The PDK used here is ASAP7 with modified .lib files: the timing, capacitance and power values were changed, while the .lef, .gds and wire RC files are unchanged. All results below are for the modified .lib, and differ from what the original PDK gives.

===== config.mk =====
export PLATFORM = asap7
export DESIGN_NAME = calc_datapath
export DESIGN_NICKNAME = d
export VERILOG_FILES = /design/src/rtl/calc_pkg.sv /design/src/rtl/calc_div.sv /design/src/rtl/calc_datapath.sv
export SDC_FILE = /design/constraint.sdc
export NUM_CORES = 1
export LEC_CHECK = 0
export ABC_AREA = 0
export BC_NLDM_LIB_FILES = /design/modified/asap7sc7p5t_AO_RVT_FF_nldm_211120.lib /design/modified/asap7sc7p5t_INVBUF_RVT_FF_nldm_220122.lib /design/modified/asap7sc7p5t_OA_RVT_FF_nldm_211120.lib /design/modified/asap7sc7p5t_SIMPLE_RVT_FF_nldm_211120.lib /design/modified/asap7sc7p5t_SEQ_RVT_FF_nldm_220123.lib
export BUFFER_PORTS_ARGS = -buffer_cell BUFx4_ASAP7_75t_R
export CORE_UTILIZATION = 32
export CORNER = BC
export DETAILED_ROUTE_END_ITERATION = 6
export PLACE_DENSITY = 0.6
export SLEW_MARGIN = 0
export SYNTH_ARGS = -nofsm -noshare
export SYNTH_HDL_FRONTEND = slang
export SYNTH_HIERARCHICAL = 1
export SYNTH_MINIMUM_KEEP_SIZE = 0
export SYNTH_SLANG_ARGS = --single-unit

===== constraint.sdc =====
# times in ps, capacitances in fF
create_clock -name clock_i -period 1740 [get_ports clock_i]
set_input_delay 261 -clock clock_i [delete_from_list [all_inputs] [get_ports clock_i]]
set_output_delay 261 -clock clock_i [all_outputs]
set_load 2 [all_outputs]

===== src/rtl/calc_pkg.sv =====
// rtl/calc_pkg.sv - shared encodings and default width for the calculator datapath
package calc_pkg;

  // Default operand width; results are twice this width.
  localparam int CALC_W = 8;

  // Operation select encodings shared by the datapath and its control FSM.
  typedef enum logic [1:0] {
    FCT_ADD = 2'b00,
    FCT_SUB = 2'b01,
    FCT_MUL = 2'b10,
    FCT_DIV = 2'b11
  } fct_e;

endpackage


===== src/rtl/calc_div.sv =====
// rtl/calc_div.sv - restoring divider, one quotient bit per clock
module calc_div
  import calc_pkg::*;
#(
  parameter int W = CALC_W
) (
  input  logic         clock_i,
  input  logic         reset_i,
  input  logic         start,
  input  logic         abort,
  input  logic [W-1:0] a,
  input  logic [W-1:0] b,
  output logic         busy,
  output logic [W-1:0] quotient,
  output logic [W-1:0] remainder,
  output logic         div0
);

  localparam int CW = $clog2(W) + 1;

  logic [CW-1:0] cnt;
  logic          first;
  logic [W-1:0]  rem_r;
  logic [W-1:0]  quo_r;
  logic [W-1:0]  src_r;
  logic [W-1:0]  src_q;
  logic [W:0]    shifted;
  logic [W-1:0]  nxt_r;
  logic [W-1:0]  nxt_q;
  logic          qbit;

  // One restoring step; the first step seeds from zero and the live dividend
  // so that operands loaded on the start edge are still honoured.
  always_comb begin
    src_r   = first ? '0 : rem_r;
    src_q   = first ? a : quo_r;
    shifted = {src_r, src_q[W-1]};
    qbit    = 1'b0;
    nxt_r   = shifted[W-1:0];
    if (shifted >= {1'b0, b}) begin
      qbit  = 1'b1;
      nxt_r = shifted[W-1:0] - b;
    end
    nxt_q = {src_q[W-2:0], qbit};
  end

  // Iteration control: start/abort override, then W steps while busy.
  always_ff @(posedge clock_i or negedge reset_i) begin
    if (!reset_i) begin
      busy  <= 1'b0;
      first <= 1'b0;
      cnt   <= '0;
      rem_r <= '0;
      quo_r <= '0;
      div0  <= 1'b0;
    end else if (start) begin
      busy  <= 1'b1;
      first <= 1'b1;
      cnt   <= '0;
      div0  <= 1'b0;
    end else if (abort) begin
      busy  <= 1'b0;
      first <= 1'b0;
      div0  <= 1'b0;
    end else if (busy) begin
      rem_r <= nxt_r;
      quo_r <= nxt_q;
      first <= 1'b0;
      cnt   <= cnt + CW'(1);
      if (first) begin
        div0 <= (b == '0);
      end
      if (cnt == CW'(W - 1)) begin
        busy <= 1'b0;
      end
    end
  end

  assign quotient  = quo_r;
  assign remainder = rem_r;

endmodule


===== src/rtl/calc_datapath.sv =====
// rtl/calc_datapath.sv - operand/result register bank with deferred result writes
module calc_datapath
  import calc_pkg::*;
#(
  parameter int W = CALC_W
) (
  input  logic           clock_i,
  input  logic           reset_i,
  input  logic [W-1:0]   a_i,
  input  logic [W-1:0]   b_i,
  input  logic [1:0]     fct_i,
  input  logic           a_we_i,
  input  logic           a_rst_i,
  input  logic           b_we_i,
  input  logic           b_rst_i,
  input  logic           fct_we_i,
  input  logic           fct_rst_i,
  input  logic           res_we_i,
  input  logic           res_rst_i,
  input  logic           rem_we_i,
  input  logic           rem_rst_i,
  input  logic           done_we_i,
  input  logic           done_rst_i,
  output logic [2*W-1:0] res_o,
  output logic [W-1:0]   rem_o,
  output logic           done_o,
  output logic           busy_o,
  output logic           div0_o
);

  logic [W-1:0]   a_q;
  logic [W-1:0]   b_q;
  fct_e           f_q;
  fct_e           op_q;
  logic           load_f;
  logic           start_div;
  logic           abort_div;
  logic           alu_busy;
  logic [2*W-1:0] alu_res;
  logic [2*W-1:0] alu_q;
  logic           div_busy;
  logic [W-1:0]   div_quo;
  logic [W-1:0]   div_rem;
  logic           div_zero;
  logic [2*W-1:0] res_int;
  logic [W-1:0]   rem_int;
  logic           res_pend;
  logic           rem_pend;
  logic           done_pend;

  // A load of F (not masked by its clear) starts or restarts a computation.
  assign load_f    = fct_we_i & fct_rst_i;
  assign start_div = load_f & (fct_i == FCT_DIV);
  assign abort_div = load_f & (fct_i != FCT_DIV);

  assign busy_o = alu_busy | div_busy;
  assign div0_o = div_zero;

  // Operand registers: clear has priority over load.
  always_ff @(posedge clock_i or negedge reset_i) begin
    if (!reset_i) begin
      a_q  <= '0;
      b_q  <= '0;
      f_q  <= FCT_ADD;
      op_q <= FCT_ADD;
    end else begin
      if (!a_rst_i)      a_q <= '0;
      else if (a_we_i)   a_q <= a_i;
      if (!b_rst_i)      b_q <= '0;
      else if (b_we_i)   b_q <= b_i;
      if (!fct_rst_i)    f_q <= FCT_ADD;
      else if (fct_we_i) f_q <= fct_e'(fct_i);
      if (load_f)        op_q <= fct_e'(fct_i);
    end
  end

  // Single-cycle operations on the registered operands.
  always_comb begin
    alu_res = '0;
    case (f_q)
      FCT_ADD: alu_res = {{W{1'b0}}, a_q} + {{W{1'b0}}, b_q};
      FCT_SUB: alu_res = {{W{1'b0}}, a_q} - {{W{1'b0}}, b_q};
      FCT_MUL: alu_res = {{W{1'b0}}, a_q} * {{W{1'b0}}, b_q};
      default: alu_res = '0;
    endcase
  end

  // Single-cycle op tracking: busy for exactly the cycle after the F load.
  always_ff @(posedge clock_i or negedge reset_i) begin
    if (!reset_i) begin
      alu_busy <= 1'b0;
      alu_q    <= '0;
    end else if (load_f) begin
      alu_busy <= (fct_i != FCT_DIV);
    end else if (alu_busy) begin
      alu_q    <= alu_res;
      alu_busy <= 1'b0;
    end
  end

  calc_div #(
    .W (W)
  ) u_div (
    .clock_i   (clock_i),
    .reset_i   (reset_i),
    .start     (start_div),
    .abort     (abort_div),
    .a         (a_q),
    .b         (b_q),
    .busy      (div_busy),
    .quotient  (div_quo),
    .remainder (div_rem),
    .div0      (div_zero)
  );

  // Internal result follows whichever unit ran the most recent operation.
  always_comb begin
    res_int = alu_q;
    rem_int = '0;
    if (op_q == FCT_DIV) begin
      res_int = {{W{1'b0}}, div_quo};
      rem_int = div_rem;
    end
  end

  // Result registers: load when idle, otherwise remember the request until idle.
  always_ff @(posedge clock_i or negedge reset_i) begin
    if (!reset_i) begin
      res_o     <= '0;
      rem_o     <= '0;
      done_o    <= 1'b0;
      res_pend  <= 1'b0;
      rem_pend  <= 1'b0;
      done_pend <= 1'b0;
    end else begin
      if (!res_rst_i) begin
        res_o    <= '0;
        res_pend <= 1'b0;
      end else if (!busy_o) begin
        if (res_we_i || res_pend) res_o <= res_int;
        res_pend <= 1'b0;
      end else if (res_we_i) begin
        res_pend <= 1'b1;
      end

      if (!rem_rst_i) begin
        rem_o    <= '0;
        rem_pend <= 1'b0;
      end else if (!busy_o) begin
        if (rem_we_i || rem_pend) rem_o <= rem_int;
        rem_pend <= 1'b0;
      end else if (rem_we_i) begin
        rem_pend <= 1'b1;
      end

      if (!done_rst_i) begin
        done_o    <= 1'b0;
        done_pend <= 1'b0;
      end else if (!busy_o) begin
        if (done_we_i || done_pend) done_o <= 1'b1;
        done_pend <= 1'b0;
      end else if (done_we_i) begin
        done_pend <= 1'b1;
      end
    end
  end

endmodule


===== asap7_excerpts/config.mk =====
# Excerpt of asap7/config.mk
# A value set with ?= is a default, which the design's own settings replace.
export DONT_USE_CELLS          = *x1p*_ASAP7* *xp*_ASAP7*
export DONT_USE_CELLS          += SDF* ICG*
export MIN_ROUTING_LAYER       ?= M2
export MIN_CLK_ROUTING_LAYER   ?= M4
export MAX_ROUTING_LAYER       ?= M7

===== asap7_excerpts/tech.lef =====
# Excerpt of asap7/lef/asap7_tech_1x_201209.lef
LAYER M1
  TYPE ROUTING ;
  DIRECTION VERTICAL ;
  PITCH 0.036 ;
  WIDTH 0.018 ;
END M1
LAYER M2
  TYPE ROUTING ;
  DIRECTION HORIZONTAL ;
  WIDTH 0.018 ;
  PITCH 0.045 0.036 ;
END M2
LAYER M3
  TYPE ROUTING ;
  DIRECTION VERTICAL ;
  PITCH 0.036 ;
  WIDTH 0.018 ;
END M3
LAYER M4
  TYPE ROUTING ;
  DIRECTION HORIZONTAL ;
  PITCH 0.048 ;
  WIDTH 0.024 ;
END M4
LAYER M5
  TYPE ROUTING ;
  DIRECTION VERTICAL ;
  PITCH 0.048 ;
  WIDTH 0.024 ;
END M5
LAYER M6
  TYPE ROUTING ;
  DIRECTION HORIZONTAL ;
  PITCH 0.064 ;
  WIDTH 0.032 ;
END M6
LAYER M7
  TYPE ROUTING ;
  DIRECTION VERTICAL ;
  PITCH 0.064 ;
  WIDTH 0.032 ;
  TYPE ROUTING ;
  DIRECTION VERTICAL ;
END M7
# Excerpt of asap7/lef/asap7sc7p5t_28_R_1x_220121a.lef
SITE asap7sc7p5t
  CLASS CORE ;
  SIZE 0.054 BY 0.270 ;
END asap7sc7p5t

===== asap7_excerpts/setRC.tcl =====
# Excerpt of asap7/setRC.tcl
# Resistance in kohm and capacitance in fF, per um of wire. Final timing uses extracted values instead.
set_layer_rc -layer M2 -resistance 4.62311E-02 -capacitance 1.84542E-01
set_layer_rc -layer M3 -resistance 3.63251E-02 -capacitance 1.53955E-01
set_layer_rc -layer M4 -resistance 2.03083E-02 -capacitance 1.89434E-01
set_layer_rc -layer M5 -resistance 1.93005E-02 -capacitance 1.71593E-01
set_layer_rc -layer M6 -resistance 1.18619E-02 -capacitance 1.76146E-01
set_layer_rc -layer M7 -resistance 1.25311E-02 -capacitance 1.47030E-01
set_wire_rc -signal -resistance 3.23151E-02 -capacitance 1.73323E-01
set_wire_rc -clock -resistance 5.13971E-02 -capacitance 1.44549E-01

===== asap7_excerpts/modified/cells.lib =====
/* modified .lib (not the original values) */
/* Excerpt of the modified library that the flow read. Cells: for some kinds of gate, the type with
   the most instances after synthesis (run 1). It also covers part of the worst setup path after
   synthesis (run 1). Some of that path's arcs have their delay table, with only the index points
   near the path's slews and loads. Of an arc's conditions, only those that set its delay on the
   path are kept. The other tables are samples, cut to their first index points. Units and nominal
   conditions, the same in each file, are given once. Everything else is left out. */
/* /design/modified/asap7sc7p5t_AO_RVT_FF_nldm_211120.lib (modified) */
library (asap7sc7p5t_AO_RVT_FF_nldm_211120) {
  delay_model : table_lookup;
  capacitive_load_unit (1,ff);
  leakage_power_unit : "1pW";
  time_unit : "1ps";
  voltage_unit : "1V";
  input_threshold_pct_fall : 50;
  input_threshold_pct_rise : 50;
  nom_voltage : 0.77;
  output_threshold_pct_fall : 50;
  output_threshold_pct_rise : 50;
  slew_lower_threshold_pct_fall : 10;
  slew_lower_threshold_pct_rise : 10;
  slew_upper_threshold_pct_fall : 90;
  slew_upper_threshold_pct_rise : 90;
  lu_table_template (delay_template_7x7_x1) {
    variable_1 : input_net_transition;
    variable_2 : total_output_net_capacitance;
  }
  cell (AO21x1_ASAP7_75t_R) {
    area : 0.08748;
    leakage_power () {
      value : 40.1874;
    }
    pin (Y) {
      direction : output;
      function : "(A1 * A2) + (B)";
      max_capacitance : 46.08;
    }
    pin (A1) {
      direction : input;
      capacitance : 0.626208;
    }
    pin (A2) {
      direction : input;
      capacitance : 0.640515;
    }
    pin (B) {
      direction : input;
      capacitance : 0.640808;
    }
  }
  cell (AOI21x1_ASAP7_75t_R) {
    area : 0.11664;
    pin (Y) {
      direction : output;
      function : "(!A1 * !B) + (!A2 * !B)";
      max_capacitance : 23.04;
      timing () {
        related_pin : "B";
        timing_sense : negative_unate;
        timing_type : combinational;
        when : "(A1 * !A2)";
        cell_rise (delay_template_7x7_x1) {
          index_1 ("10, 20");
          index_2 ("0.36, 0.72");
          values ( \
            "7.16453, 8.04969", \
            "9.00404, 10.1854" \
          );
        }
      }
    }
    pin (A1) {
      direction : input;
      capacitance : 1.25219;
    }
    pin (A2) {
      direction : input;
      capacitance : 1.10067;
    }
    pin (B) {
      direction : input;
      capacitance : 1.25404;
    }
  }
}
/* /design/modified/asap7sc7p5t_INVBUF_RVT_FF_nldm_220122.lib (modified) */
library (asap7sc7p5t_INVBUF_RVT_FF_nldm_211120) {
  lu_table_template (delay_template_7x7_x1) {
    variable_1 : input_net_transition;
    variable_2 : total_output_net_capacitance;
  }
  cell (BUFx2_ASAP7_75t_R) {
    area : 0.0729;
    leakage_power () {
      value : 56.5361;
    }
    pin (Y) {
      direction : output;
      function : "A";
      max_capacitance : 92.16;
      timing () {
        related_pin : "A";
        timing_sense : positive_unate;
        timing_type : combinational;
        cell_fall (delay_template_7x7_x1) {
          index_1 ("10, 20, 40, 80");
          index_2 ("5.76, 11.52");
          values ( \
            "22.0829, 29.3698", \
            "25.3767, 32.6193", \
            "30.6405, 37.9782", \
            "37.8986, 45.4395" \
          );
        }
      }
    }
    pin (A) {
      direction : input;
      capacitance : 0.542419;
    }
  }
  cell (INVx1_ASAP7_75t_R) {
    area : 0.04374;
    leakage_power () {
      value : 22.8313;
    }
    pin (Y) {
      direction : output;
      function : "!A";
      max_capacitance : 46.08;
      timing () {
        related_pin : "A";
        timing_sense : negative_unate;
        timing_type : combinational;
        cell_rise (delay_template_7x7_x1) {
          index_1 ("5, 10, 20");
          index_2 ("0.72, 1.44");
          values ( \
            "5.86879, 8.10032", \
            "7.5389, 10.0005", \
            "9.90243, 13.1722" \
          );
        }
      }
    }
    pin (A) {
      direction : input;
      capacitance : 0.581159;
    }
  }
}
/* /design/modified/asap7sc7p5t_OA_RVT_FF_nldm_211120.lib (modified) */
library (asap7sc7p5t_OA_RVT_FF_nldm_211120) {
  lu_table_template (delay_template_7x7_x1) {
    variable_1 : input_net_transition;
    variable_2 : total_output_net_capacitance;
  }
  cell (OA211x2_ASAP7_75t_R) {
    area : 0.11664;
    leakage_power () {
      value : 64.8233;
    }
    pin (Y) {
      direction : output;
      function : "(A1 * B * C) + (A2 * B * C)";
      max_capacitance : 92.16;
    }
    pin (A1) {
      direction : input;
      capacitance : 0.671046;
    }
    pin (A2) {
      direction : input;
      capacitance : 0.70732;
    }
    pin (B) {
      direction : input;
      capacitance : 0.541901;
    }
    pin (C) {
      direction : input;
      capacitance : 0.554604;
    }
  }
  cell (OA21x2_ASAP7_75t_R) {
    area : 0.10206;
    pin (Y) {
      direction : output;
      function : "(A1 * B) + (A2 * B)";
      max_capacitance : 92.16;
      timing () {
        related_pin : "B";
        timing_sense : positive_unate;
        timing_type : combinational;
        when : "(A1 * !A2)";
        cell_fall (delay_template_7x7_x1) {
          index_1 ("10, 20");
          index_2 ("1.44, 2.88");
          values ( \
            "19.0636, 21.9853", \
            "23.2538, 26.2026" \
          );
        }
      }
    }
    pin (A1) {
      direction : input;
      capacitance : 0.766763;
    }
    pin (A2) {
      direction : input;
      capacitance : 0.804128;
    }
    pin (B) {
      direction : input;
      capacitance : 0.789038;
    }
  }
}
/* /design/modified/asap7sc7p5t_SIMPLE_RVT_FF_nldm_211120.lib (modified) */
library (asap7sc7p5t_SIMPLE_RVT_FF_nldm_250407) {
  lu_table_template (delay_template_7x7) {
    variable_1 : input_net_transition;
    variable_2 : total_output_net_capacitance;
  }
  power_lut_template (power_template_7x7) {
    variable_1 : input_transition_time;
    variable_2 : total_output_net_capacitance;
  }
  cell (AND2x2_ASAP7_75t_R) {
    area : 0.08748;
    cell_leakage_power : 56.6615;
    leakage_power () {
      value : 56.6615;
    }
    pin (Y) {
      direction : output;
      function : "(A * B)";
      max_capacitance : 92.16;
      timing () {
        related_pin : "A";
        timing_sense : positive_unate;
        timing_type : combinational;
        cell_rise (delay_template_7x7) {
          index_1 ("5, 10");
          index_2 ("1.44, 2.88, 5.76");
          values ( \
            "12.4608, 14.5945, 18.2751", \
            "13.2926, 15.4242, 19.0999" \
          );
        }
      }
    }
    pin (A) {
      direction : input;
      capacitance : 0.639046;
    }
    pin (B) {
      direction : input;
      capacitance : 0.652022;
    }
  }
  cell (FAx1_ASAP7_75t_R) {
    area : 0.20412;
    cell_leakage_power : 53.8091;
    leakage_power () {
      value : 53.8091;
    }
    pin (CON) {
      direction : output;
      function : "(!A * !B) + (!A * !CI) + (!B * !CI)";
      max_capacitance : 46.08;
      internal_power () {
        related_pin : "CI";
        rise_power (power_template_7x7) {
          index_1 ("5, 10, 20");
          index_2 ("0.72, 1.44, 2.88");
          values ( \
            "0.518692, 0.522265, 0.524896", \
            "0.511059, 0.516661, 0.521499", \
            "0.499048, 0.507219, 0.515145" \
          );
        }
      }
    }
    pin (SN) {
      direction : output;
      function : "(A * B * !CI) + (A * !B * CI) + (!A * B * CI) + (!A * !B * !CI)";
      max_capacitance : 46.08;
      timing () {
        related_pin : "CI";
        timing_sense : non_unate;
        timing_type : combinational;
        cell_fall (delay_template_7x7) {
          index_1 ("10, 20");
          index_2 ("1.44, 2.88, 5.76");
          values ( \
            "49.3432, 73.5696, 121.523", \
            "53.3386, 77.6643, 125.702" \
          );
        }
      }
    }
    pin (A) {
      direction : input;
      capacitance : 1.90025;
    }
    pin (B) {
      direction : input;
      capacitance : 2.08504;
    }
    pin (CI) {
      direction : input;
      capacitance : 1.5357;
    }
  }
  cell (NAND2x1_ASAP7_75t_R) {
    area : 0.08748;
    cell_leakage_power : 29.9393;
    leakage_power () {
      value : 29.9393;
    }
    pin (Y) {
      direction : output;
      function : "(!A) + (!B)";
      max_capacitance : 46.08;
      timing () {
        related_pin : "A";
        timing_sense : negative_unate;
        timing_type : combinational;
        cell_rise (delay_template_7x7) {
          index_1 ("5, 10");
          index_2 ("0.72, 1.44");
          values ( \
            "9.22838, 11.6111", \
            "11.1788, 13.5758" \
          );
        }
      }
      internal_power () {
        related_pin : "B";
        rise_power (power_template_7x7) {
          index_1 ("5, 10");
          index_2 ("0.72, 1.44");
          values ( \
            "0.199424, 0.218035", \
            "0.181886, 0.198033" \
          );
        }
      }
    }
    pin (A) {
      direction : input;
      capacitance : 1.10056;
    }
    pin (B) {
      direction : input;
      capacitance : 1.10216;
    }
  }
  cell (NOR2x1_ASAP7_75t_R) {
    area : 0.08748;
    cell_leakage_power : 20.1841;
    leakage_power () {
      value : 20.1841;
    }
    pin (Y) {
      direction : output;
      function : "(!A * !B)";
      max_capacitance : 46.08;
      timing () {
        related_pin : "A";
        timing_sense : negative_unate;
        timing_type : combinational;
        cell_rise (delay_template_7x7) {
          index_1 ("5, 10");
          index_2 ("0.72, 1.44, 2.88");
          values ( \
            "8.03138, 10.2675, 14.6409", \
            "9.47399, 11.7814, 16.1768" \
          );
        }
      }
    }
    pin (A) {
      direction : input;
      capacitance : 0.958707;
    }
    pin (B) {
      direction : input;
      capacitance : 0.971687;
    }
  }
  cell (OR2x2_ASAP7_75t_R) {
    area : 0.08748;
    cell_leakage_power : 58.7395;
    leakage_power () {
      value : 58.7395;
    }
    pin (Y) {
      direction : output;
      function : "(A) + (B)";
      max_capacitance : 92.16;
      timing () {
        related_pin : "B";
        timing_sense : positive_unate;
        timing_type : combinational;
        cell_fall (delay_template_7x7) {
          index_1 ("20, 40");
          index_2 ("1.44, 2.88");
          values ( \
            "24.2715, 27.1239", \
            "29.6663, 32.6226" \
          );
        }
      }
    }
    pin (A) {
      direction : input;
      capacitance : 0.620049;
    }
    pin (B) {
      direction : input;
      capacitance : 0.617805;
    }
  }
  cell (TIEHIx1_ASAP7_75t_R) {
    area : 0.04374;
    cell_leakage_power : 0.380532;
    leakage_power () {
      value : 0.380532;
    }
    pin (H) {
      direction : output;
      function : "1";
    }
  }
  cell (XNOR2x2_ASAP7_75t_R) {
    area : 0.16038;
    cell_leakage_power : 117.317;
    leakage_power () {
      value : 117.317;
    }
    pin (Y) {
      direction : output;
      function : "(A * B) + (!A * !B)";
      max_capacitance : 92.16;
    }
    pin (A) {
      direction : input;
      capacitance : 0.919904;
    }
    pin (B) {
      direction : input;
      capacitance : 0.862189;
    }
  }
  cell (XOR2x2_ASAP7_75t_R) {
    area : 0.16038;
    pin (Y) {
      direction : output;
      function : "(A * !B) + (!A * B)";
      max_capacitance : 92.16;
      timing () {
        related_pin : "A";
        timing_sense : non_unate;
        timing_type : combinational;
        cell_rise (delay_template_7x7) {
          index_1 ("20, 40, 80");
          index_2 ("1.44, 2.88, 5.76");
          values ( \
            "37.1988, 40.7537, 46.7929", \
            "42.3746, 45.9014, 51.9251", \
            "49.9663, 53.5027, 59.5272" \
          );
        }
      }
    }
    pin (A) {
      direction : input;
      capacitance : 0.846452;
    }
    pin (B) {
      direction : input;
      capacitance : 0.919479;
    }
  }
}
/* /design/modified/asap7sc7p5t_SEQ_RVT_FF_nldm_220123.lib (modified) */
library (asap7sc7p5t_SEQ_RVT_FF_nldm_220123) {
  lu_table_template (delay_template_7x7) {
    variable_1 : input_net_transition;
    variable_2 : total_output_net_capacitance;
  }
  power_lut_template (passive_power_template_7x1) {
    variable_1 : input_transition_time;
  }
  cell (DFFASRHQNx1_ASAP7_75t_R) {
    area : 0.37908;
    leakage_power () {
      value : 66.7348;
    }
    pin (QN) {
      direction : output;
      function : "IQN";
      max_capacitance : 46.08;
      timing () {
        related_pin : "CLK";
        timing_sense : non_unate;
        timing_type : rising_edge;
        cell_fall (delay_template_7x7) {
          index_1 ("5, 10, 20");
          index_2 ("2.88, 5.76, 11.52");
          values ( \
            "39.7431, 47.9314, 61.1368", \
            "41.0503, 49.2362, 62.4411", \
            "43.4342, 51.6205, 64.8231" \
          );
        }
      }
    }
    pin (CLK) {
      direction : input;
      capacitance : 0.432711;
      internal_power () {
        when : "(!D * !RESETN * !SETN * !QN)";
        rise_power (passive_power_template_7x1) {
          index_1 ("5, 10");
          values ( \
            "0.244185, 0.240652" \
          );
        }
      }
    }
    pin (D) {
      direction : input;
      capacitance : 0.536149;
    }
    pin (RESETN) {
      direction : input;
      capacitance : 0.690502;
    }
    pin (SETN) {
      direction : input;
      capacitance : 1.00144;
    }
    ff (IQN,IQNN) {
      clear : "!SETN";
      clocked_on : "CLK";
      next_state : "!D";
      preset : "!RESETN";
    }
  }
}

Results with the modified .lib:
Word-level counts from Yosys, hierarchy flattened --
Cells that the tools add are included. W data, S select, Z words.
Storage, ports and cells: register bits after elaboration 88, input port bits 32
Cells by class: $add $sub $neg 4, multiply operators 1, magnitude comparators 1, eq/ne operators 19, muxes and demuxes 46, bitwise operators 7, reduce and logical (&&, ||, !) cells 15
Operators by type and width (count):
- $mux W8 | 11
- $mux W16 | 4
- $pmux W16 S3 | 1
- $mux W1 | 25
- $mul A8 B8 Y16 | 1
- $ne A2 B2 Y1 const B | 8
- $mux W4 | 3
- $reduce_and A2 Y1 | 6
- $add A8 B8 Y9 | 1
- $ge A9 B8 Y1 | 1
- $ne A3 B3 Y1 const B | 3
- $sub A8 B8 Y9 | 1
- $logic_not A8 Y1 | 1
- $sub A8 B8 Y8 | 1
- $eq A2 B2 Y1 const B | 3
- $ne A2 B1 Y1 const B | 3
- $reduce_bool A3 Y1 | 2
- $add A4 B1 Y4 const B | 1
- $eq A4 B3 Y1 const B | 1
- $mux W2 | 2
- $and A1 B1 Y1 | 3
- $logic_or A1 B1 Y1 | 3
- $not A1 Y1 | 3
- $reduce_and A3 Y1 | 1
- 4 further kinds | 4

Longest topological paths before layout --
Gate-level depths: netlist (run 1).
depth in word-level cells 5, mapped depth 18, mapped depth without buffers 17

Hierarchy --
Netlist (run 1), hierarchy kept.
Modules (own cells, without submodules):
- calc_datapath | times used 1, cells each 595, area each 79.374 um^2, sequential area each 24.640 um^2
- calc_div | times used 1, cells each 219, area each 28.023 um^2, sequential area each 8.719 um^2

Worst setup path after synthesis (run 1) --
OpenSTA, ideal clock, no wires.
kind reg-to-reg, from register a_q[0], to register alu_q[11], setup time 12.8 ps, arrival time 580.8 ps, required time 1727.2 ps, setup slack 1146.4 ps, stages on the path, launching flop included 16, clock period less this slack 593.6 ps, cells stage by stage DFFASRHQNx1 BUFx2 OR2x2 FAx1 FAx1 XOR2x2 FAx1 FAx1 FAx1 MAJx2 MAJx2 OA21x2 OAI22x1 XNOR2x2 OA21x2 AOI21x1
On the way: word-level cells in the longest chain between the ends 2, elaborated cells between the ends (all ways) 3, those cells by class add/sub: 1; mul: 1; mux: 1
Ends and longest elaborated chain:
- from (decl) | line calc_datapath.sv:31 | logic [W-1:0] a_q;
- from (signal assigned) | line calc_datapath.sv:68 | else if (a_we_i) a_q <= a_i;
- $mul A8 B8 Y16 or $sub A8 B8 Y9 (tied branches) | line calc_datapath.sv:83, calc_datapath.sv:82
- $pmux W16 S3 (*) | line calc_datapath.sv:80 | case (f_q)
- to (signal assigned) | line calc_datapath.sv:96 | alu_q <= alu_res;
- to (decl) | line calc_datapath.sv:40 | logic [2*W-1:0] alu_q;
Mark *: on every way between the ends. The rest lies on a longest branch, timed or not. A chain may end at the register's enable or synchronous reset.

Worst setup path after layout (run 1) --
from register b_q[5], to register alu_q[11]
On the way: word-level cells in the longest chain between the ends 2, elaborated cells between the ends (all ways) 3, those cells by class add/sub: 1; mul: 1; mux: 1
Ends and longest elaborated chain:
- from (decl) | line calc_datapath.sv:32 | logic [W-1:0] b_q;
- from (signal assigned) | line calc_datapath.sv:70 | else if (b_we_i) b_q <= b_i;
- $mul A8 B8 Y16 or $sub A8 B8 Y9 (tied branches) | line calc_datapath.sv:83, calc_datapath.sv:82
- $pmux W16 S3 (*) | line calc_datapath.sv:80
Marks and branches as above.

Cells and area after synthesis (run 1), for the excerpt's cell types --
Cells by type:
- INVx1 | count 129, area 5.642 um^2
- DFFASRHQNx1 | count 88, area 33.359 um^2
- NAND2x1 | count 66, area 5.774 um^2
- NOR2x1 | count 50, area 4.374 um^2
- OR2x2 | count 49, area 4.287 um^2
- OA211x2 | count 47, area 5.482 um^2
- FAx1 | count 46, area 9.390 um^2
- OA21x2 | count 40, area 4.082 um^2
- BUFx2 | count 37, area 2.697 um^2
- XNOR2x2 | count 33, area 5.293 um^2
- AO21x1 | count 32, area 2.799 um^2
- AND2x2 | count 24, area 2.100 um^2
- XOR2x2 | count 20, area 3.208 um^2
- AOI21x1 | count 14, area 1.633 um^2
- TIEHIx1 | count 2, area 0.087 um^2
- other types (32) | count 137, area 17.190 um^2
- all cells | count 814, area 107.396 um^2

Slew, load and delay along the worst setup path after synthesis (run 1) --
OpenSTA, ideal clock, no wires.
Launch: kind reg-to-reg, launch clock arrival 0.0 ps
Arc by arc:
- DFFASRHQNx1 | timing arc CLK to QN, edge in and out rise to fall, input slew 0.0 ps, fanout 6, output load 4.40 fF, cell delay 42.8 ps, arrival at the output 42.8 ps
- BUFx2 | timing arc A to Y, edge in and out fall to fall, input slew 28.9 ps, fanout 10, output load 8.69 fF, cell delay 31.4 ps, arrival at the output 74.2 ps
- OR2x2 | timing arc B to Y, edge in and out fall to fall, input slew 26.0 ps, fanout 1, output load 1.54 fF, cell delay 26.1 ps, arrival at the output 100.3 ps
- FAx1 | timing arc CI to CON, edge in and out fall to rise, input slew 10.1 ps, fanout 1, output load 2.08 fF, cell delay 29.8 ps, arrival at the output 130.1 ps
- FAx1 | timing arc B to SN, edge in and out rise to fall, input slew 52.5 ps, fanout 2, output load 1.81 fF, cell delay 71.4 ps, arrival at the output 201.5 ps
- XOR2x2 | timing arc A to Y, edge in and out fall to rise, input slew 48.9 ps, fanout 1, output load 1.53 fF, cell delay 44.3 ps, arrival at the output 245.8 ps
- FAx1 | timing arc CI to SN, edge in and out rise to fall, input slew 13.6 ps, fanout 1, output load 2.09 fF, cell delay 61.7 ps, arrival at the output 307.4 ps
- FAx1 | timing arc B to CON, edge in and out fall to rise, input slew 49.3 ps, fanout 2, output load 2.48 fF, cell delay 49.8 ps, arrival at the output 357.2 ps
- FAx1 | timing arc A to CON, edge in and out rise to fall, input slew 66.8 ps, fanout 2, output load 1.92 fF, cell delay 34.8 ps, arrival at the output 392.0 ps
- MAJx2 | timing arc C to Y, edge in and out fall to fall, input slew 48.1 ps, fanout 1, output load 1.00 fF, cell delay 36.9 ps, arrival at the output 428.9 ps
- MAJx2 | timing arc C to Y, edge in and out fall to fall, input slew 13.1 ps, fanout 2, output load 1.70 fF, cell delay 29.5 ps, arrival at the output 458.5 ps
- OA21x2 | timing arc B to Y, edge in and out fall to fall, input slew 14.4 ps, fanout 1, output load 1.53 fF, cell delay 21.1 ps, arrival at the output 479.5 ps
- OAI22x1 | timing arc B2 to Y, edge in and out fall to rise, input slew 14.5 ps, fanout 4, output load 3.73 fF, cell delay 26.7 ps, arrival at the output 506.3 ps
- XNOR2x2 | timing arc A to Y, edge in and out rise to fall, input slew 48.6 ps, fanout 1, output load 0.80 fF, cell delay 42.2 ps, arrival at the output 548.5 ps
- OA21x2 | timing arc A2 to Y, edge in and out fall to fall, input slew 10.5 ps, fanout 1, output load 1.25 fF, cell delay 24.5 ps, arrival at the output 573.0 ps
- AOI21x1 | timing arc B to Y, edge in and out fall to rise, input slew 11.2 ps, fanout 1, output load 0.54 fF, cell delay 7.8 ps, arrival at the output 580.8 ps
End of the path: arrival time 580.8 ps, required time 1727.2 ps, setup slack 1146.4 ps

Results with the modified .lib:
==> impl_metrics.env, run 1 <==
export IMPL_critPathBufInv=3
export IMPL_tns_ps=0
export IMPL_synth_adder_area_share=0.1131
export IMPL_drt_iter0_drc=128
export IMPL_synth_comb_area_leader="compound AO/OA/AOI/OAI gates"
export IMPL_worstPathCellList="INVx1 -> OA211x2 -> OR2x2 -> XOR2x2 -> FAx1 -> INVx1 -> FAx1 -> INVx1 -> FAx1 -> MAJx2 -> MAJx2 -> OA21x2 -> OAI22x1 -> XNOR2x2 -> OA21x2 -> AOI21x1"
export IMPL_fin_worst_skew_ps=4.274
export IMPL_period_minus_slack_ps=635.0
export IMPL_min_to="alu_q[5]$_DFFE_PN0P_"
export IMPL_pre_cts_slack_ps=1104
export IMPL_cap_viol_max_count=0
export IMPL_layout_commonest_cell="INVx1"
export IMPL_grt_ovfl_total=0
export IMPL_clock_fmax_mhz=1575
export IMPL_p_sw_frac=0.4500
export IMPL_cts_sinks=88
export IMPL_r2r_slack_ps=1105
export IMPL_switchingPower_w=0.0001181
export IMPL_syn_area_per_cell_um2=0.1319
export IMPL_grt_first_pass_wirelength_mm=3.411
export IMPL_ys_async_sr_fraction=1.000
export IMPL_startpoint_type="flip-flop"
export IMPL_cts_resized=0
export IMPL_ctsHoldBuffers=0
export IMPL_die_h_um=20.32
export IMPL_grt_usage=0.06354
export IMPL_wire_per_inst_um=1.958
export IMPL_pin_count=59
export IMPL_hpwlAfterDp_mm=1.626
export IMPL_stdcell_count=1068
export IMPL_crit_fanout=12
export IMPL_min_from="alu_q[5]$_DFFE_PN0P_"
export IMPL_dp_cells=1053
export IMPL_ir_worst_vdd_mv=0.5817
export IMPL_synth_area_um2=107.4
export IMPL_seqCellArea_um2=33.36
export IMPL_slew_limit_headroom=0.4138
export IMPL_outcome="finished, final reports clean"
export IMPL_p_comb_frac=0.510
export IMPL_h_tree_depth=3
export IMPL_r2r_start="b_q[5]$_DFFE_PN0P_"
export IMPL_nNetsFinal=1008
export IMPL_final_cell_mix="INVx1, DFFASRHQNx1, TIEHIx1"
export IMPL_die_w_um=20.32
export IMPL_wl_m2_um=926
export IMPL_start_util=0.3253
export IMPL_cts_root_buf="BUFx4"
export IMPL_endpoint_kind="flip-flop"
export IMPL_grt_max_degree=89
export IMPL_internal_power_w=0.0001443
export IMPL_wl_mm=2.091
export IMPL_worst_endpoint_required_ps=1780
export IMPL_synth_xor_area_frac=0.08892
export IMPL_synthSimpleGateAreaFrac=0.1981
export IMPL_r2r_cells=16
export IMPL_postCtsSetupRepairBufs=0
export IMPL_nFillCells=1643
export IMPL_layout_drive_gt1_share=0.3565
export IMPL_final_setup_viol_count=0
export IMPL_wl_m3_um=983
export IMPL_setup_ws_ps=1105
export IMPL_max_stage_delay_ps=79
export IMPL_insertion_delay_ps=51
export IMPL_gp_congestion=0.5584
export IMPL_die_area_um2=412.9
export IMPL_crit_family="adder cells"
export IMPL_io_buffers=58
export IMPL_cp_arrival_ps=675
export IMPL_clkPwrFrac=0.180
export IMPL_num_vias=7223
export IMPL_hold_violations=0
export IMPL_synth_flop_cell="DFFASRHQNx1"
export IMPL_rsz0062_at_grt="false"
export IMPL_cts_buffers=9
export IMPL_firstDrtPassIters=4
export IMPL_grt_pass1_vias=6592
export IMPL_clk_path_buf_depth=2
export IMPL_finalCritPeriodShare=0.3650
export IMPL_viasPerCell=6.763
export IMPL_tightest_slew_ps=187.6
export IMPL_coreArea_um2=330.2
export IMPL_synthCells=814
export IMPL_clkTransAtPathRegs_ps=21
export IMPL_multi_input_area_um2=64.75
export IMPL_diodes=0
export IMPL_synth_warnings=33
export IMPL_synth_cell_types=47
export IMPL_synth_seq_area_share=0.3106
export IMPL_hold_class="flip-flop to flip-flop"
export IMPL_p_leak_nw=36.58
export IMPL_rows=67
export IMPL_ys_seq_elements=88
export IMPL_wl_m4_um=149
export IMPL_hold_depth=1
export IMPL_area_growth_synth_to_final_pct=11.72
export IMPL_power_w=0.0002625
export IMPL_drc=0
export IMPL_synth_compound_area_frac=0.2028
export IMPL_cts_tree="done"
export IMPL_reg2reg_to="alu_q[11]$_DFFE_PN0P_"
export IMPL_path_class="flip-flop to flip-flop"
export IMPL_worst_path_max_delay_cell="FAx1"
export IMPL_p_seq_frac=0.310
export IMPL_ant_nets=0
export IMPL_drv_slew=0
export IMPL_routed_top_layer="M5"
export IMPL_power_density_nw_per_um2=2187
==> layout make-up <==
| cell class | count | share of cell area |
|---|---|---|
| tap | 134 | 0.03257 |
| timing repair buffer | 59 | 0.05007 |
| tie | 88 | 0.03208 |
| clock buffer | 11 | 0.01325 |
| sequential | 88 | 0.2780 |
| clock inverter | 4 | 0.003281 |
| inverter | 137 | 0.05104 |
| multi-input combinational | 547 | 0.5397 |
==> sequential cells by signal (all words and copies together), names as in the netlist <==
name,flops
u_div/quotient,8
rem_pend,1
u_div/busy,1
a_q,8
u_div/first,1
op_q,2
done_o,1
rem_o,8
b_q,8
alu_q,16
alu_busy,1
res_pend,1
u_div/remainder,8
u_div/div0,1
res_o,16
u_div/cnt,4
done_pend,1
f_q,2
==> power groups by stage <==
stage	Combinational (W)	Sequential, W	Clock, W
after floorplan	0.000120	0.0000770	0
after global placement	0.000133	0.0000827	0
after detailed placement	0.000134	0.0000828	0
after CTS	0.000134	0.0000815	0.0000483
after global routing	0.000141	0.0000828	0.0000506
final	0.000134	0.0000813	0.0000472
==> cell usage after synthesis (14+ instances only) <==
library cell	count	area share
INVx1	129	0.053
AOI21x1	14	0.015
OA211x2	47	0.051
FAx1	46	0.087
AO21x1	32	0.026
AND2x2	24	0.020
OA21x2	40	0.038
MAJx2	21	0.026
OR2x2	49	0.040
XOR2x2	20	0.030
NAND2x1	66	0.054
XNOR2x2	33	0.049
BUFx2	37	0.025
OR3x1	18	0.015
DFFASRHQNx1	88	0.31
NOR2x1	50	0.041
==> through the flow <==
step	instance area [um^2]	hold slack, ps	utilization
6_report	120.0	34.96	0.3634
3_3_place_gp	118.0	34.59	0.3574
3_5_place_dp	118.0	34.88	0.3574
5_1_grt	120.0	36.26	0.3634
2_1_floorplan	111.2	33.38	-
4_1_cts	120.0	35.04	0.3634
==> worst reg2reg max path: stages (launching register included) <==
cell	delay (ps)
DFFASRHQNx1	62
INVx1	58
OA211x2	69
OR2x2	23
XOR2x2	37
FAx1	39
INVx1	17
FAx1	79
INVx1	18
FAx1	29
MAJx2	38
MAJx2	30
OA21x2	22
OAI22x1	28
XNOR2x2	43
OA21x2	25
AOI21x1	8
==> layer usage <==
metal	GRT usage	vias to the layer above
M5	0.01278	0
M6	0	0
M7	0	-
M4	0.01453	30
M2	0.1660	4190
M3	0.1177	317
M1	-	2686
==> logic make-up after synthesis <==
kind of cell,Yosys count
buffers and inverters,177
and+or+nand+nor,235
other,2
xor gates and xnor gates,59
adders and majority gates,67
DFF,88
AOI/OAI and AO/OA,186
==> worst max path at each step <==
stage / slack, ps / depth (start not counted) / start / to
after floorplan: 1146 / 15 / a_q[0]$_DFFE_PN0P_ / alu_q[11]$_DFFE_PN0P_
after global placement: 1111 / 16 / b_q[5]$_DFFE_PN0P_ / alu_q[11]$_DFFE_PN0P_
after detailed placement: 1104 / 16 / b_q[3]$_DFFE_PN0P_ / alu_q[11]$_DFFE_PN0P_
after CTS: 1102 / 16 / b_q[5]$_DFFE_PN0P_ / alu_q[11]$_DFFE_PN0P_
after global routing: 1076 / 16 / b_q[6]$_DFFE_PN0P_ / alu_q[11]$_DFFE_PN0P_
final: 1105 / 16 / b_q[5]$_DFFE_PN0P_ / alu_q[11]$_DFFE_PN0P_
(Power assumes the default switching activity.)
==> run 2: changes to the inputs <==
- clock period: 1740 -> 625 ps (I/O delays scaled with it)
Results with the modified .lib:
==> run 2 against run 1 <==
Compared with the run above: clock skew is 1.1 ps lower; via count is 0.48% lower; worst setup slack got worse by 1100 ps; final cell count rose by 2.3%; non-clock buffer count up 24; register-to-register slack worse by 1100 ps; die area is the same; sequential power grew to 2.7 times the previous value; critical path depth down 2; hold slack worse by 0.14 ps; sequential share of layout area is 0.58 points lower.
==> impl_metrics.env, run 2 (synthesis gave the netlist of run 1 again) <==
export IMPL_coreArea_um2=330.2
export IMPL_die_area_um2=412.9
export IMPL_dp_cells=1072
export IMPL_nNetsFinal=1032
export IMPL_grt_ovfl_total=0
export IMPL_power_density_nw_per_um2=6057
export IMPL_die_w_um=20.32
export IMPL_cts_sinks=88
export IMPL_hpwlAfterDp_mm=1.631
export IMPL_r2r_cells=14
export IMPL_stdcell_count=1093
export IMPL_hold_violations=0
export IMPL_crit_fanout=12
export IMPL_reg2reg_to="alu_q[14]$_DFFE_PN0P_"
export IMPL_cts_root_buf="BUFx4"
export IMPL_hold_class="flip-flop to flip-flop"
export IMPL_r2r_slack_ps=22
export IMPL_crit_start="a_q[3]$_DFFE_PN0P_"
export IMPL_cap_viol_max_count=0
export IMPL_p_seq_frac=0.294
export IMPL_drv_slew=0
export IMPL_cp_common_cell="FAx1"
export IMPL_slew_limit_headroom=0.4238
export IMPL_clk_path_buf_depth=2
export IMPL_viasPerCell=6.576
export IMPL_grt_usage=0.06336
export IMPL_max_stage_delay_ps=105
export IMPL_grt_first_pass_wirelength_mm=3.410
export IMPL_clkPwrFrac=0.187
export IMPL_fin_worst_skew_ps=3.193
export IMPL_r2r_start="a_q[3]$_DFFE_PN0P_"
export IMPL_hold_depth=1
export IMPL_utilization=0.3711
export IMPL_final_setup_viol_count=0
export IMPL_min_to="alu_q[5]$_DFFE_PN0P_"
export IMPL_p_sw_frac=0.4441
export IMPL_ctsHoldBuffers=0
export IMPL_worstPathCellList="NOR2x1 -> XNOR2x2 -> XNOR2x2 -> FAx1 -> INVx1 -> FAx1 -> INVx1 -> FAx1 -> OA211x2 -> AO21x1 -> OA31x2 -> OA31x2 -> XOR2x1 -> OAI22x1"
export IMPL_insertion_delay_ps=51
export IMPL_largestRegisters="alu_q (16), res_o (16)"
export IMPL_wl_mm=2.090
export IMPL_worst_path_max_delay_cell="FAx1"
export IMPL_h_tree_depth=3
export IMPL_min_from="alu_q[5]$_DFFE_PN0P_"
export IMPL_drt_iter0_drc=211
export IMPL_switchingPower_w=0.0003296
export IMPL_ir_worst_vdd_mv=1.586
export IMPL_rows=67
export IMPL_area_growth_synth_to_final_pct=14.08
export IMPL_rsz0062_at_grt="false"
export IMPL_critPathBufInv=2
export IMPL_tightest_slew_ps=184.4
export IMPL_period_minus_slack_ps=602.8
export IMPL_pre_cts_slack_ps=6.063
export IMPL_internal_power_w=0.0004125
export IMPL_worst_endpoint_required_ps=663
export IMPL_clock_fmax_mhz=1659
export IMPL_cts_buffers=9
export IMPL_cts_tree="done"
export IMPL_die_h_um=20.32
export IMPL_p_comb_frac=0.519
export IMPL_grt_pass1_vias=6734
export IMPL_outcome="finished, final reports clean"
export IMPL_num_vias=7188
export IMPL_start_util=0.3253
export IMPL_p_leak_nw=38.16
export IMPL_setup_ws_ps=22.16
export IMPL_layout_drive_gt1_share=0.3733
export IMPL_finalCritPeriodShare=0.9645
export IMPL_final_cell_mix="INVx1, DFFASRHQNx1, TIEHIx1"
export IMPL_startpoint_type="flip-flop"
export IMPL_pin_count=59
export IMPL_gp_congestion=0.5562
export IMPL_drc=0
export IMPL_diodes=0
export IMPL_crit_family="adder cells"
export IMPL_firstDrtPassIters=4
export IMPL_clkTransAtPathRegs_ps=20
export IMPL_layout_commonest_cell="INVx1"
export IMPL_endpoint_kind="flip-flop"
export IMPL_io_buffers=58
export IMPL_grt_max_degree=89
export IMPL_ant_nets=0
export IMPL_path_class="flip-flop to flip-flop"
export IMPL_wire_per_inst_um=1.912
export IMPL_tns_ps=0
export IMPL_cp_arrival_ps=641
[run 2: cell type report]
type / count / area (um^2)
fill: 1642 / 207.7
multi-input combinational: 547 / 64.75
sequential: 88 / 33.36
timing repair buffer: 83 / 8.165
inverter: 137 / 6.124
tap: 134 / 3.907
tie: 88 / 3.849
clock buffer: 13 / 1.837
clock inverter: 3 / 0.5249
[run 2: how the worst max path moves through the flow]
stage	end	slack, ps	depth (start not counted)
3_5_place_dp	alu_q[11]$_DFFE_PN0P_	6	14
2_1_floorplan	alu_q[11]$_DFFE_PN0P_	31	15
6_report	alu_q[14]$_DFFE_PN0P_	22	14
4_1_cts	alu_q[11]$_DFFE_PN0P_	4	14
5_1_grt	alu_q[14]$_DFFE_PN0P_	1	14
3_3_place_gp	alu_q[11]$_DFFE_PN0P_	12	14
[run 2: worst reg2reg max path, stage delays in order (launching register included)]
cell and delay [ps]:
DFFASRHQNx1 69, NOR2x1 29, XNOR2x2 35, XNOR2x2 37
FAx1 41, INVx1 20, FAx1 43, INVx1 17
FAx1 105, OA211x2 74, AO21x1 19, OA31x2 28
OA31x2 28, XOR2x1 27, OAI22x1 18
[run 2: power by group through the flow]
| stage | Combinational [W] | Sequential (W) | Clock [W] |
|---|---|---|---|
| after floorplan | 0.000333 | 0.000214 | 0 |
| after global placement | 0.000383 | 0.000223 | 0 |
| after detailed placement | 0.000384 | 0.000223 | 0 |
| after CTS | 0.000385 | 0.000219 | 0.000141 |
| after global routing | 0.000406 | 0.000222 | 0.000148 |
| final | 0.000385 | 0.000218 | 0.000138 |
[run 2: routing by layer]
metal  vias to the layer above  part of all wire  track usage  routed length [um]
M1                        2734                 -            -                   -
M3                         278              0.47       0.1190                 974
M6                           0                 0            0                   0
M7                           -                 0            0                   0
M5                           0             0.016      0.01219                  33
M2                        4143              0.45       0.1636                 942
M4                          33             0.067      0.01481                 139
[run 2: through the flow]
step,hold slack [ps],power (W),cell area [um^2]
4_1_cts,34.96,0.0007458,122.0
3_3_place_gp,34.54,0.0006057,119.7
3_5_place_dp,34.76,0.0006075,119.7
6_report,34.82,0.0007421,122.5
5_1_grt,36.01,0.0007762,122.5
2_1_floorplan,33.38,0.0005477,111.2
[run 2: repair_timing]
action                                 CTS  global route
gates resized for setup                  0             0
setup buffers                            0             5
setup endpoints to repair                0             2
endpoints found under the hold margin    0             0
==> run 3: changes to the inputs <==
- clock period: 625 -> 741 ps (I/O delays scaled with it)
Results with the modified .lib:
==> run 3 against run 2 <==
Compared with the run above: sequential power down 12%; hold slack hardly changed; via count rose by 1.2%; clock-buffer cell count fell by 1; global-route usage barely moved; first-iteration DRC count is 15% lower; die area is the same; worst setup slack gained 77 ps; wire length decreased by 0.14%; sequential cell count unchanged; sequential share of layout area rose by 0.43 points.
==> impl_metrics.env, run 3 (synthesis gave the netlist of run 1 again) <==
export IMPL_path_class="flip-flop to flip-flop"
export IMPL_startpoint_type="flip-flop"
export IMPL_hold_violations=0
export IMPL_cap_viol_max_count=0
export IMPL_clock_fmax_mhz=1558
export IMPL_stdcell_count=1071
export IMPL_crit_family="adder cells"
export IMPL_ctsHoldBuffers=0
export IMPL_p_leak_nw=36.84
export IMPL_final_cell_mix="INVx1, DFFASRHQNx1, TIEHIx1"
export IMPL_layout_drive_gt1_share=0.3586
export IMPL_rows=67
export IMPL_clkTransAtPathRegs_ps=22
export IMPL_viasPerCell=6.791
export IMPL_largestRegisters="alu_q (16), res_o (16)"
export IMPL_gp_congestion=0.5565
export IMPL_tns_ps=0
export IMPL_cts_sinks=88
export IMPL_grt_pass1_vias=6675
export IMPL_diodes=0
export IMPL_io_buffers=58
export IMPL_grt_first_pass_wirelength_mm=3.376
export IMPL_cp_arrival_ps=682
export IMPL_firstDrtPassIters=4
export IMPL_ant_nets=0
export IMPL_layout_commonest_cell="INVx1"
export IMPL_min_to="alu_q[4]$_DFFE_PN0P_"
export IMPL_ir_worst_vdd_mv=1.424
export IMPL_drc=0
export IMPL_r2r_cells=16
export IMPL_rsz0062_at_grt="false"
export IMPL_grt_usage=0.06295
export IMPL_dp_cells=1055
export IMPL_h_tree_depth=3
export IMPL_cts_buffers=9
export IMPL_drt_iter0_drc=180
export IMPL_insertion_delay_ps=51
export IMPL_cts_root_buf="BUFx4"
export IMPL_power_density_nw_per_um2=5179
export IMPL_die_area_um2=412.9
export IMPL_outcome="finished, final reports clean"
export IMPL_drv_slew=0
export IMPL_critPathBufInv=1
export IMPL_final_setup_viol_count=0
export IMPL_tightest_slew_ps=188.5
export IMPL_worst_endpoint_required_ps=781
export IMPL_num_vias=7273
export IMPL_nNetsFinal=1010
export IMPL_grt_max_degree=89
export IMPL_postCtsSetupRepairBufs=0
export IMPL_cts_tree="done"
export IMPL_coreArea_um2=330.2
export IMPL_die_h_um=20.32
export IMPL_crit_fanout=13
export IMPL_start_util=0.3253
export IMPL_area_growth_synth_to_final_pct=12.30
export IMPL_worst_path_max_delay_cell="DFFASRHQNx1"
export IMPL_hold_depth=1
export IMPL_hpwlAfterDp_mm=1.602
export IMPL_grt_ovfl_total=0
export IMPL_pin_count=59
export IMPL_worstPathCellList="INVx1 -> OA211x2 -> OR2x2 -> XOR2x2 -> FAx1 -> NOR2x1 -> FAx1 -> FAx1 -> FAx1 -> MAJx2 -> MAJx2 -> OA21x2 -> OAI22x1 -> XNOR2x2 -> OA21x2 -> AOI21x1"
export IMPL_period_minus_slack_ps=641.8
export IMPL_r2r_start="b_q[2]$_DFFE_PN0P_"
export IMPL_wl_mm=2.087
export IMPL_clk_path_buf_depth=2
export IMPL_fin_worst_skew_ps=3.614
export IMPL_wire_per_inst_um=1.949
export IMPL_cts_resized=0
export IMPL_endpoint_kind="flip-flop"
export IMPL_finalCritPeriodShare=0.8661
export IMPL_hold_class="flip-flop to flip-flop"
export IMPL_max_stage_delay_ps=67
export IMPL_reg2reg_to="alu_q[11]$_DFFE_PN0P_"
export IMPL_cp_common_cell="FAx1"
export IMPL_r2r_slack_ps=99
export IMPL_slew_limit_headroom=0.4109
export IMPL_die_w_um=20.32
export IMPL_min_from="alu_q[4]$_DFFE_PN0P_"
[run 3: changes by cell type in the layout (fill, tap and decap cells not counted)]
cell | previous run | this run
INVx6 | 1 | 3
INVx4 | 1 | 0
BUFx2 | 1 | 0
BUFx3 | 24 | 3
BUFx6f | 1 | 0
[run 3: where the power goes]
part,switching (W),internal (W),total [W]
clock,0.0000635,0.0000555,0.000119
combinational,0.000170,0.000144,0.000314
sequential,0.0000458,0.000145,0.000191
total,0.000279,0.000345,0.000625
[run 3: metal layers]
layer,up-vias,global-route usage,share of wire,wire (um)
M6,0,0,0,0
M5,0,0.01199,0.014,30
M1,2688,-,-,-
M4,32,0.01481,0.067,140
M7,-,0,0,0
M3,278,0.1194,0.47,976
M2,4275,0.1613,0.45,939
[run 3: worst reg2reg max path, stage by stage (launching register included)]
cell,delay (ps)
DFFASRHQNx1,67
INVx1,52
OA211x2,66
OR2x2,23
XOR2x2,35
FAx1,59
NOR2x1,20
FAx1,28
FAx1,47
FAx1,39
MAJx2,39
MAJx2,30
OA21x2,22
OAI22x1,28
XNOR2x2,44
OA21x2,25
AOI21x1,8
[run 3: through the flow]
stage                 util  setup slack, ps  hold slack, ps  area [um^2]  total power (W)
finish              0.3653            99.24           34.85        120.6        0.0006247
global route        0.3653            70.39           36.47        120.6        0.0006527
CTS                 0.3653            99.14           35.34        120.6        0.0006289
detailed placement  0.3579            102.7           35.02        118.2        0.0005092
global placement    0.3579            110.7           34.60        118.2        0.0005082
floorplan                -            147.4           33.38        111.2        0.0004620
[run 3: area by class of cell]
| type | instances | area [um^2] |
|---|---|---|
| fillers | 1579 | 209.6 |
| repair buffers | 61 | 6.182 |
| flip-flops and latches | 88 | 33.36 |
| multi-input cells | 547 | 64.75 |
| tie cells | 88 | 3.849 |
| well taps | 134 | 3.907 |
| clock buffers | 12 | 1.764 |
| inverters | 137 | 6.124 |
| clock inverters | 4 | 0.6707 |
[run 3: worst max path at each step]
stage	slack [ps]	to	cells past startpoint	start
3_3_place_gp	111	alu_q[11]$_DFFE_PN0P_	16	b_q[2]$_DFFE_PN0P_
6_report	99	alu_q[11]$_DFFE_PN0P_	16	b_q[2]$_DFFE_PN0P_
4_1_cts	99	alu_q[11]$_DFFE_PN0P_	16	b_q[6]$_DFFE_PN0P_
2_1_floorplan	147	alu_q[11]$_DFFE_PN0P_	15	a_q[0]$_DFFE_PN0P_
5_1_grt	70	alu_q[11]$_DFFE_PN0P_	16	b_q[6]$_DFFE_PN0P_
3_5_place_dp	103	alu_q[11]$_DFFE_PN0P_	16	b_q[6]$_DFFE_PN0P_
